--- config.mk ---
export PLATFORM = asap7
export DESIGN_NAME = vectorreduce_engine
export DESIGN_NICKNAME = d
export VERILOG_FILES = /design/src/rtl/vectorreduce_engine.sv
export SDC_FILE = /design/constraint.sdc
export NUM_CORES = 2
export LEC_CHECK = 0
export ABC_AREA = 1
export BUFFER_PORTS_ARGS = -buffer_cell BUFx2_ASAP7_75t_R
export CORE_ASPECT_RATIO = 0.5
export CORE_MARGIN = 1
export CORE_UTILIZATION = 60
export CORNER = BC
export CTS_CLUSTER_SIZE = 40
export DETAILED_ROUTE_END_ITERATION = 10
export PLACE_DENSITY = 0.83
export RECOVER_POWER = 50
export SKIP_CTS_REPAIR_TIMING = 1
export SYNTH_ARGS = -nofsm -noshare
export SYNTH_HDL_FRONTEND = slang
export SYNTH_SLANG_ARGS = --single-unit
--- constraint.sdc ---
# times in ps, capacitances in fF
create_clock -name CLK -period 475 [get_ports CLK]
set_clock_uncertainty 10 [all_clocks]
set_input_delay 47.5 -clock CLK [delete_from_list [all_inputs] [get_ports CLK]]
set_output_delay 47.5 -clock CLK [all_outputs]
set_load 2 [all_outputs]
--- src/rtl/vectorreduce_engine.sv ---
// Reduces a vector from one of NUM_BANKS banks (round-robin per command) by USUM/SSUM/SMAX/SMIN across SIMD lanes.
// Latency: 1 decode + size stream + 1 drain + SIMD_WIDTH combine cycles, then the result is offered.
// Backpressure: waits in RESULT/STATS while res_full; waits in IDLE/FETCH while cmd_empty.
module vectorreduce_engine #(
   parameter int SIMD_WIDTH = 4,
   parameter int W_D        = 32,
   parameter int W_A        = 10,
   parameter int NUM_BANKS  = 2,
   parameter int W_CMD      = 32,
   parameter int W_ACC      = 64,
   localparam int W_BS      = (NUM_BANKS > 1) ? $clog2(NUM_BANKS) : 1
) (
   input  logic                                CLK,
   input  logic                                RST,
   input  logic [W_CMD-1:0]                    cmd_q,
   input  logic                                cmd_empty,
   output logic                                cmd_deq,
   output logic [W_ACC-1:0]                    res_d,
   output logic                                res_enq,
   input  logic                                res_full,
   output logic [W_A-1:0]                      mem_addr,
   input  logic [NUM_BANKS*SIMD_WIDTH*W_D-1:0] mem_q,
   output logic [W_BS-1:0]                     bank_sel,
   output logic                                busy
);

   localparam int W_L  = (SIMD_WIDTH > 1) ? $clog2(SIMD_WIDTH) : 1;
   localparam int W_BW = SIMD_WIDTH * W_D;

   typedef enum logic [2:0] {
      S_IDLE, S_DECODE, S_STREAM, S_DRAIN, S_COMBINE, S_RESULT, S_FETCH, S_STATS
   } state_t;

   typedef enum logic [1:0] {
      OP_USUM = 2'd0, OP_SSUM = 2'd1, OP_SMAX = 2'd2, OP_SMIN = 2'd3
   } op_t;

   state_t              state, state_nxt;
   op_t                 op;
   op_t                 dec_op;
   logic [W_A:0]        size;
   logic [W_A:0]        dec_raw;
   logic [W_A:0]        dec_size;
   logic                last_addr;
   logic                rd_vld;
   logic                deq_req;
   logic                enq_req;
   logic [W_ACC-1:0]    acc [SIMD_WIDTH];
   logic [W_ACC-1:0]    lane_ext [SIMD_WIDTH];
   logic [W_BW-1:0]     bank_word;
   logic [W_ACC-1:0]    result;
   logic [W_L-1:0]      lane_idx;
   logic [W_ACC-1:0]    cyclecount;

   // Identity element of each operation: sums start at zero, max/min start at the
   // extreme W_D value so the first real lane always wins the compare.
   function automatic logic [W_ACC-1:0] init_val(input op_t o);
      logic [W_ACC-1:0] v;
      case (o)
         OP_SMAX: v = {{(W_ACC-W_D+1){1'b1}}, {(W_D-1){1'b0}}};
         OP_SMIN: v = {{(W_ACC-W_D+1){1'b0}}, {(W_D-1){1'b1}}};
         default: v = '0;
      endcase
      return v;
   endfunction

   // One reduction step, shared by lane accumulation and the final lane fold.
   function automatic logic [W_ACC-1:0] apply_op(input op_t o, input logic [W_ACC-1:0] a,
                                                 input logic [W_ACC-1:0] b);
      logic [W_ACC-1:0] v;
      case (o)
         OP_SMAX: v = ($signed(a) > $signed(b)) ? a : b;
         OP_SMIN: v = ($signed(a) < $signed(b)) ? a : b;
         default: v = a + b;
      endcase
      return v;
   endfunction

   // Command fields; sizes beyond the address space clamp to a full sweep.
   assign dec_op   = op_t'(cmd_q[W_CMD-1 -: 2]);
   assign dec_raw  = cmd_q[W_A:0];
   assign dec_size = (dec_raw[W_A] && (dec_raw[W_A-1:0] != '0)) ? {1'b1, {W_A{1'b0}}} : dec_raw;

   generate
      if (W_CMD > W_A + 3) begin : g_unused
         logic unused_cmd_bits;
         assign unused_cmd_bits = ^cmd_q[W_CMD-3:W_A+1];
      end
   endgenerate

   // The address just presented is the final one of this vector.
   assign last_addr = (({1'b0, mem_addr} + (W_A+1)'(1)) == size);

   // Pick the active bank's word and widen every lane according to the op.
   always_comb begin
      bank_word = '0;
      for (int b = 0; b < NUM_BANKS; b++) begin
         if (bank_sel == W_BS'(b)) bank_word = mem_q[b*W_BW +: W_BW];
      end
      for (int i = 0; i < SIMD_WIDTH; i++) begin
         lane_ext[i] = '0;
         if (op == OP_USUM)
            lane_ext[i] = {{(W_ACC-W_D){1'b0}}, bank_word[i*W_D +: W_D]};
         else
            lane_ext[i] = {{(W_ACC-W_D){bank_word[i*W_D+W_D-1]}}, bank_word[i*W_D +: W_D]};
      end
   end

   // Next-state and handshake decisions.
   always_comb begin
      state_nxt = state;
      deq_req   = 1'b0;
      enq_req   = 1'b0;
      case (state)
         S_IDLE, S_FETCH: begin
            if (!cmd_empty) begin
               deq_req   = 1'b1;
               state_nxt = S_DECODE;
            end
         end
         S_DECODE:  state_nxt = (dec_size == '0) ? S_STATS : S_STREAM;
         S_STREAM:  if (last_addr) state_nxt = S_DRAIN;
         S_DRAIN:   state_nxt = S_COMBINE;
         S_COMBINE: if (lane_idx == W_L'(SIMD_WIDTH-1)) state_nxt = S_RESULT;
         S_RESULT, S_STATS: begin
            if (!res_full) begin
               enq_req   = 1'b1;
               state_nxt = (state == S_RESULT) ? S_FETCH : S_IDLE;
            end
         end
         default:   state_nxt = S_IDLE;
      endcase
   end

   // Handshakes are combinational so the FIFO word arrives in DECODE; reset forces them low at once.
   assign cmd_deq = RST & deq_req;
   assign res_enq = RST & enq_req;
   assign busy    = (state != S_IDLE);

   // Result port shows the reduction in RESULT and the cycle count in STATS.
   always_comb begin
      res_d = '0;
      case (state)
         S_RESULT: res_d = result;
         S_STATS:  res_d = cyclecount;
         default:  res_d = '0;
      endcase
   end

   // State register.
   always_ff @(posedge CLK or negedge RST) begin
      if (!RST) state <= S_IDLE;
      else      state <= state_nxt;
   end

   // Latch the decoded command and walk the read address one word per cycle.
   always_ff @(posedge CLK or negedge RST) begin
      if (!RST) begin
         op       <= OP_USUM;
         size     <= '0;
         mem_addr <= '0;
         rd_vld   <= 1'b0;
      end else begin
         rd_vld <= (state == S_STREAM);
         if (state == S_DECODE) begin
            op   <= dec_op;
            size <= dec_size;
            if (dec_size != '0) mem_addr <= '0;
         end else if (state == S_STREAM && !last_addr) begin
            mem_addr <= mem_addr + W_A'(1);
         end
      end
   end

   // Per-lane accumulation of the word read one cycle earlier.
   always_ff @(posedge CLK or negedge RST) begin
      if (!RST) begin
         for (int i = 0; i < SIMD_WIDTH; i++) acc[i] <= '0;
      end else if (state == S_DECODE) begin
         for (int i = 0; i < SIMD_WIDTH; i++) acc[i] <= init_val(dec_op);
      end else if (rd_vld) begin
         for (int i = 0; i < SIMD_WIDTH; i++) acc[i] <= apply_op(op, acc[i], lane_ext[i]);
      end
   end

   // Fold the lane accumulators into one result, one lane per cycle.
   always_ff @(posedge CLK or negedge RST) begin
      if (!RST) begin
         result   <= '0;
         lane_idx <= '0;
      end else if (state == S_DECODE) begin
         result   <= init_val(dec_op);
         lane_idx <= '0;
      end else if (state == S_COMBINE) begin
         result   <= apply_op(op, result, acc[lane_idx]);
         lane_idx <= lane_idx + W_L'(1);
      end
   end

   // Bank rotation: restart at bank 0 for each new command stream, step after each result.
   always_ff @(posedge CLK or negedge RST) begin
      if (!RST) begin
         bank_sel <= '0;
      end else if (state == S_IDLE && deq_req) begin
         bank_sel <= '0;
      end else if (state == S_RESULT && enq_req) begin
         bank_sel <= (bank_sel == W_BS'(NUM_BANKS-1)) ? '0 : bank_sel + W_BS'(1);
      end
   end

   // Saturating busy-cycle counter; reads 0 in the first DECODE cycle.
   always_ff @(posedge CLK or negedge RST) begin
      if (!RST)                     cyclecount <= '0;
      else if (state == S_IDLE)     cyclecount <= '0;
      else if (cyclecount != '1)    cyclecount <= cyclecount + W_ACC'(1);
   end

endmodule

# Word-level counts from Yosys, hierarchy flattened
# Cells that the tools add are included.
[word_totals] inputBits=292 ramBits=0 latch_bits=0 word_cells=142 register_bits=414 mem_bits_ro=0 out_inout_bits=78 memories=0
[op_classes] order_cmp=11 n_mul=0 bitwise=3 n_eq_ne=29 n_reduce_logical=25 shifts=0 add_sub_neg=10 muxes=51 div_mod_pow=0
[op_table] operator="$mux 64" count=20
[op_table] operator="$pmux 64 s2" count=7
[op_table] operator="$mux 256" count=2
[op_table] operator="$add 64x64->64" count=5
[op_table] operator="$gt 64x64->1" count=5
[op_table] operator="$lt 64x64->1" count=5
[op_table] operator="$bmux 64 s2" count=1
[op_table] operator="$mux 128" count=1
[op_table] operator="$add 64x1->64 const B" count=1
[op_table] operator="$ne 64x64->1 const B" count=1
[op_table] operator="$mux 10" count=3
[op_table] operator="$ne 3x3->1 const B" count=10
[op_table] operator="$mux 3" count=6
[op_table] operator="$pmux 3 s6" count=1
[op_table] operator="$reduce_and 3->1" count=5
[op_table] operator="$eq 3x3->1 const B" count=4
[op_table] operator="$add 10x1->11 const B" count=1
[op_table] operator="$eq 11x11->1" count=1
[op_table] operator="$logic_not 11->1" count=1
[op_table] operator="$mux 11" count=1
[op_table] operator="$reduce_bool 11->1" count=1
[op_table] operator="$add 10x1->10 const B" count=1
[op_table] operator="$eq 2x2->1 const B" count=5
[op_table] operator="$ne 2x2->1 const B" count=5
[op_table] operator="other kinds (19)" count=36

# Longest topological paths before layout
[logic_depth] ltp_word=9 mapped_depth=24 mapped_depth_nobuf=20

# Least setup slack after synthesis
# OpenSTA, ideal clock, no wires.
[synth_path] path_kind="reg2reg" startpoint="reg bank_sel" endpoint="reg acc[236] (netlist bit)" slack_ps=54.3 n_path_buf=6 synth_period_minus_slack_ps=420.7 setup_time_ps=15.0 stages_incl_launch_ff=23 required_ps=450.0 arrival_time_ps=395.7 cell_sequence="DFFASRHQNx1 > BUFx6f > BUFx12f > BUFx6f > BUFx3 > BUFx4f > BUFx3 > NOR2x1 > OAI21x1 > FAx1 > INVx1 > NOR3x1 > OAI21x1 > NOR3x1 > INVx1 > AOI21x1 > OAI21x1 > AOI21x1 > NOR2x1 > AOI21x1 > OAI21x1 > NOR3x1 > NOR2x1"
[synth_between] elab_chain_cells=6 word_cells_on_any_way=13 classes_between="add/sub (1); order compare (2); eq/ne (2); mux (7); reduce/logical (1)"
[synth_rtl] element="start: declaration" line="23" rtl="output logic [W_BS-1:0] bank_sel,"
[synth_rtl] element="start signal: assignment" line="207" rtl="bank_sel <= (bank_sel == W_BS'(NUM_BANKS-1)) ? '0 : bank_sel + W_BS'(1);"
[synth_rtl] element="$mux 128 *" line="98" rtl="if (bank_sel == W_BS'(b)) bank_word = mem_q[b*W_BW +: W_BW];"
[synth_rtl] element="$mux 64 *" line="102" rtl="if (op == OP_USUM)"
[synth_rtl] element="$add 64x64->64, or another cell as far along" line="74" rtl="default: v = a + b;"
[synth_rtl] element="$pmux 64 s2" line="71" rtl="case (o)"
[synth_rtl] element="$mux 256" line="181" rtl="end else if (rd_vld) begin"
[synth_rtl] element="$mux 256" line="179" rtl="end else if (state == S_DECODE) begin"
[synth_rtl] element="end: declaration" line="48" rtl="logic [W_ACC-1:0] acc [SIMD_WIDTH];"
# Mark *: on every way between the ends. The rest lies on a longest branch, timed or not. The select of a mux whose other input is x is not followed.
# A chain may end at the register's enable or synchronous reset.

# Final worst setup path
[layout_path] startpoint="reg bank_sel" endpoint="reg acc[74] (netlist bit)"
# Same word-level chain as after synthesis.

==> results.txt <==
The routed design uses 5.96 mm of M4 wire. Gate family responsible for the most delay along the worst path: simple AND/OR/NAND/NOR gates. The count of buffers added on input and output ports is 350. The checks that failed: slew limit, setup timing. The number of buffers and inverters on the critical path is 6. The measured slew at the worst slew-check pin came out at 395 ps. The type of the worst setup path is reg -> reg.

After synthesis, flip-flops and latches occupy 15.1% of the total area. The element type at the critical path end was a flip-flop. The buffer levels on the longest clock path is 3.

Counting every instance in the synthesized netlist gives 9854. The count of synthesis-stage warnings from yosys is 1, and the synthesized area per cell is 0.106 µm². Once detailed placement completed, the half-perimeter wirelength came to 25.7 mm. The total area inside the core boundary comes to 1720 µm².

The via count of the first global-routing pass came out at 78543. The die is 31.5 µm tall. The total M3 wirelength after detailed routing is 14.6 mm. The final layout contains routed wiring with a total length of 31.0 mm. Along the worst path, the maximum fanout reaches 27.

Static timing analysis puts the maximum clock frequency at 2.07 GHz. The repair_antennas step left the layout with diodes totalling 0. For this run the aggregate overflow at the end of global routing stands at 0. The detailed-route via count is 89858. Clock tree synthesis inserted a total of 24 buffers. The most used flip-flop cell after synthesis is DFFASRHQNx1_ASAP7_75t_R.

The first detailed-routing pass took 6 iterations. Overall fraction of global-route tracks in use: 18.7%. The largest incremental delay on the critical path was 49 ps; the pin count of the biggest net entering global routing was 87. STA classifies the critical path startpoint as a flip-flop. The minimum clock period came out at 483 ps. The worst hold path belongs to the class in -> reg. The number of nets in the layout was 10929; the post-route clock period utilization was 102%. The tools report the count of H-tree levels built during CTS as 1.

The cell sitting at the root of the clock tree is a BUFx16f_ASAP7_75t_R. The async set or reset register ratio after synthesis is 100%, and the per-cell via count in the routed design is 8.19. The number of failing hold endpoints at the final stage is 0. Setup repair after global routing could not meet its margin everywhere.

The logs give -7.60 ps for the final critical-path setup slack and 13.3 ps for the pre-CTS setup slack. The run finished, with violations left. After synthesis the cells add up to 1040 µm².

The tree built by TritonCTS fans out to 414 sinks. Clock-pin slew was measured on the worst setup and hold paths at 15 ps. The later pin in the worst-skew pair is clocked with a latency of 75 ps. For this run, design rule violations remaining after detail routing come to 0. Hold is met by 7.30 ps.

The die is 60.9 µm wide. The logs give 60.7% for the initial standard-cell utilization of the core and 53 for the final setup violation count. The logs give 46 for the post-synthesis cell type count and 8963 for the count of fill cells added during filler insertion.

The tools report the arrival time at the worst endpoint as 526 ps. The tools report the total I/O pin count as 370. Final RePlAce weighted congestion: 0.724. The area growth from synthesis to layout is 6.88%. The number of slew-limit violations in the final report was 65; the flip-flop and latch count after synthesis was 414. TritonCTS built the clock tree. The logs give 8.69 mm for the detailed-routing wirelength on M2 and 108 for the row count. Max-cap violations in this run came to 0. Walking the worst path, the cells encountered are BUFx6f > INVx4 > BUFx6f > NAND2x1 > AO21x1 > NAND2x1 > NAND2x1 > OR4x1 > NOR2x1 > AOI21x1 > OAI21x1 > OAI21x1 > AOI21x1 > NAND2x2 > BUFx6f > BUFx6f > INVx2 > OAI21x1 > OAI21x1. Once detail routing completed, the nets flagged for antenna violations numbered 0. The tools report the utilization after layout as 64.8%. Data on the critical path is required at its endpoint by 518 ps.

Number of DRC violations after detailed-routing iteration 0: 1644. The area enclosed by the die boundary was 1920 µm²; the wire length of the first global-routing pass was 44.9 mm. The worst pin sits at a relative slew slack of -23.3%.

The fraction of layout cells with a size suffix above 1 is 19.1%, and the average wire per cell in the routed design is 2.82 µm. The slowest stage of the critical path is the DFFASRHQNx1_ASAP7_75t_R cell.
==> routing by layer <==
layer | vias to the layer above | part of all wire [%] | GRT usage, %
M1 | 32864 | - | -
M2 | 47489 | 28 | 40.3
M3 | 8345 | 47 | 37.4
M4 | 1065 | 19 | 8.19
M5 | 87 | 4.7 | 4.88
M6 | 8 | 0.95 | 1.28
M7 | - | 0.023 | 0.0317
==> sequential cells by signal (all words and copies together), names as in the netlist <==
name and cells:
state 3, result 64, mem_addr 10, bank_sel 1
op 2, cyclecount 64, lane_idx 2, rd_vld 1
acc 256, size 11
==> area by class of cell <==
cell class	count	area (µm²)	share of cell area (%)
timing repair buffer	693	60.0	5.39
tap	326	9.51	0.854
inverter	1617	71.0	6.38
sequential	414	157	14.1
clock inverter	13	2.68	0.241
timing repair inverter	1	0.0583	0.00524
multi-input combinational	7467	783	70.4
clock buffer	31	11.6	1.04
tie	414	18.1	1.63
==> worst min-delay path: stages <==
cell	delay [ps]
BUFx2_ASAP7_75t_R	10
BUFx2_ASAP7_75t_R	15
OA21x2_ASAP7_75t_R	17
OA21x2_ASAP7_75t_R	12
==> stage by stage <==
stage               TNS (ps)  instances  area (µm²)
finish                  -140      10976        1110
global route           -20.1      10976        1110
CTS                        0      10920        1110
detailed placement         0      10876        1090
global placement           0      10876        1090
floorplan                  0      10267        1060
==> synth_stat cells (3+ instances only) <==
library cell                n  area [µm²]
AND2x2_ASAP7_75t_R        455        39.8
AND3x1_ASAP7_75t_R        182        15.9
AND4x1_ASAP7_75t_R         39        3.98
AND5x1_ASAP7_75t_R          7       0.816
AO211x2_ASAP7_75t_R         3       0.700
AO21x1_ASAP7_75t_R        543        47.5
AO221x1_ASAP7_75t_R        42        6.12
AO22x1_ASAP7_75t_R         11        1.44
AO32x1_ASAP7_75t_R         88        10.3
AOI211x1_ASAP7_75t_R        4       0.700
AOI21x1_ASAP7_75t_R       969         113
AOI221x1_ASAP7_75t_R        7        1.43
AOI22x1_ASAP7_75t_R        10        1.46
BUFx2_ASAP7_75t_R         219        16.0
BUFx3_ASAP7_75t_R          64        5.60
BUFx4_ASAP7_75t_R           6       0.612
BUFx4f_ASAP7_75t_R         33        3.85
BUFx5_ASAP7_75t_R           5       0.583
BUFx6f_ASAP7_75t_R         26        3.79
DFFASRHQNx1_ASAP7_75t_R   414         157
FAx1_ASAP7_75t_R            5        1.02
INVx1_ASAP7_75t_R        1608        70.3
INVx2_ASAP7_75t_R           7       0.408
MAJx2_ASAP7_75t_R          63        8.27
NAND2x1_ASAP7_75t_R      1569         137
NAND2x2_ASAP7_75t_R        13        1.90
NAND3x1_ASAP7_75t_R       136        21.8
NOR2x1_ASAP7_75t_R       1249         109
NOR2x2_ASAP7_75t_R          9        1.31
NOR3x1_ASAP7_75t_R         86        13.8
OA211x2_ASAP7_75t_R        19        2.22
OA21x2_ASAP7_75t_R        225        23.0
OAI21x1_ASAP7_75t_R      1178         137
OAI22x1_ASAP7_75t_R        16        2.33
OR2x2_ASAP7_75t_R          40        3.50
OR3x1_ASAP7_75t_R          26        2.27
OR4x1_ASAP7_75t_R          28        2.86
OR5x1_ASAP7_75t_R           7       0.816
XNOR2x2_ASAP7_75t_R        24        3.85
XOR2x2_ASAP7_75t_R        410        65.8
==> worst paths after layout <==
kind	startpoint	endpoint	slack, ps	depth (start not counted)
setup / recovery	bank_sel	acc[74]	-8	19
hold / removal	cmd_empty	bank_sel	7	4
setup reg to reg	bank_sel	acc[74]	-8	19
hold reg to reg	acc[15]	acc[15]	28	1
max in group asynchronous	RST	result[61]	196	3
min in group asynchronous	RST	acc[159]	18	2
==> layout by cell type (no fill, tap or decap), types with 16 or more instances in the layout <==
master and n:
BUFx3_ASAP7_75t_R 220, OR4x1_ASAP7_75t_R 28, AND3x1_ASAP7_75t_R 179, AO21x1_ASAP7_75t_R 543
OR2x2_ASAP7_75t_R 40, NOR3x1_ASAP7_75t_R 86, INVx1_ASAP7_75t_R 1602, BUFx6f_ASAP7_75t_R 72
XOR2x2_ASAP7_75t_R 410, NAND2x2_ASAP7_75t_R 18, BUFx2_ASAP7_75t_R 395, AND2x2_ASAP7_75t_R 455
AO32x1_ASAP7_75t_R 88, OAI22x1_ASAP7_75t_R 16, NAND3x1_ASAP7_75t_R 136, OA21x2_ASAP7_75t_R 225
TIEHIx1_ASAP7_75t_R 414, OA211x2_ASAP7_75t_R 19, DFFASRHQNx1_ASAP7_75t_R 414, MAJx2_ASAP7_75t_R 63
BUFx24_ASAP7_75t_R 22, AND4x1_ASAP7_75t_R 39, OR3x1_ASAP7_75t_R 26, NAND2x1_ASAP7_75t_R 1564
AO221x1_ASAP7_75t_R 42, NOR2x1_ASAP7_75t_R 1246, AOI21x1_ASAP7_75t_R 969, XNOR2x2_ASAP7_75t_R 24
OAI21x1_ASAP7_75t_R 1178
==> kinds of logic after synthesis <==
group	share of synthesized area [%]
compound gates	33.4
xor+xnor	6.68
fa+ha+maj	0.892
buf+inv	9.78
flops	15.1
other cells	0.00420
simple gates	34.1
Power is left out: the tool's default activity adds up to more than one toggle a clock period on the data nets, which glitch-free logic cannot reach.
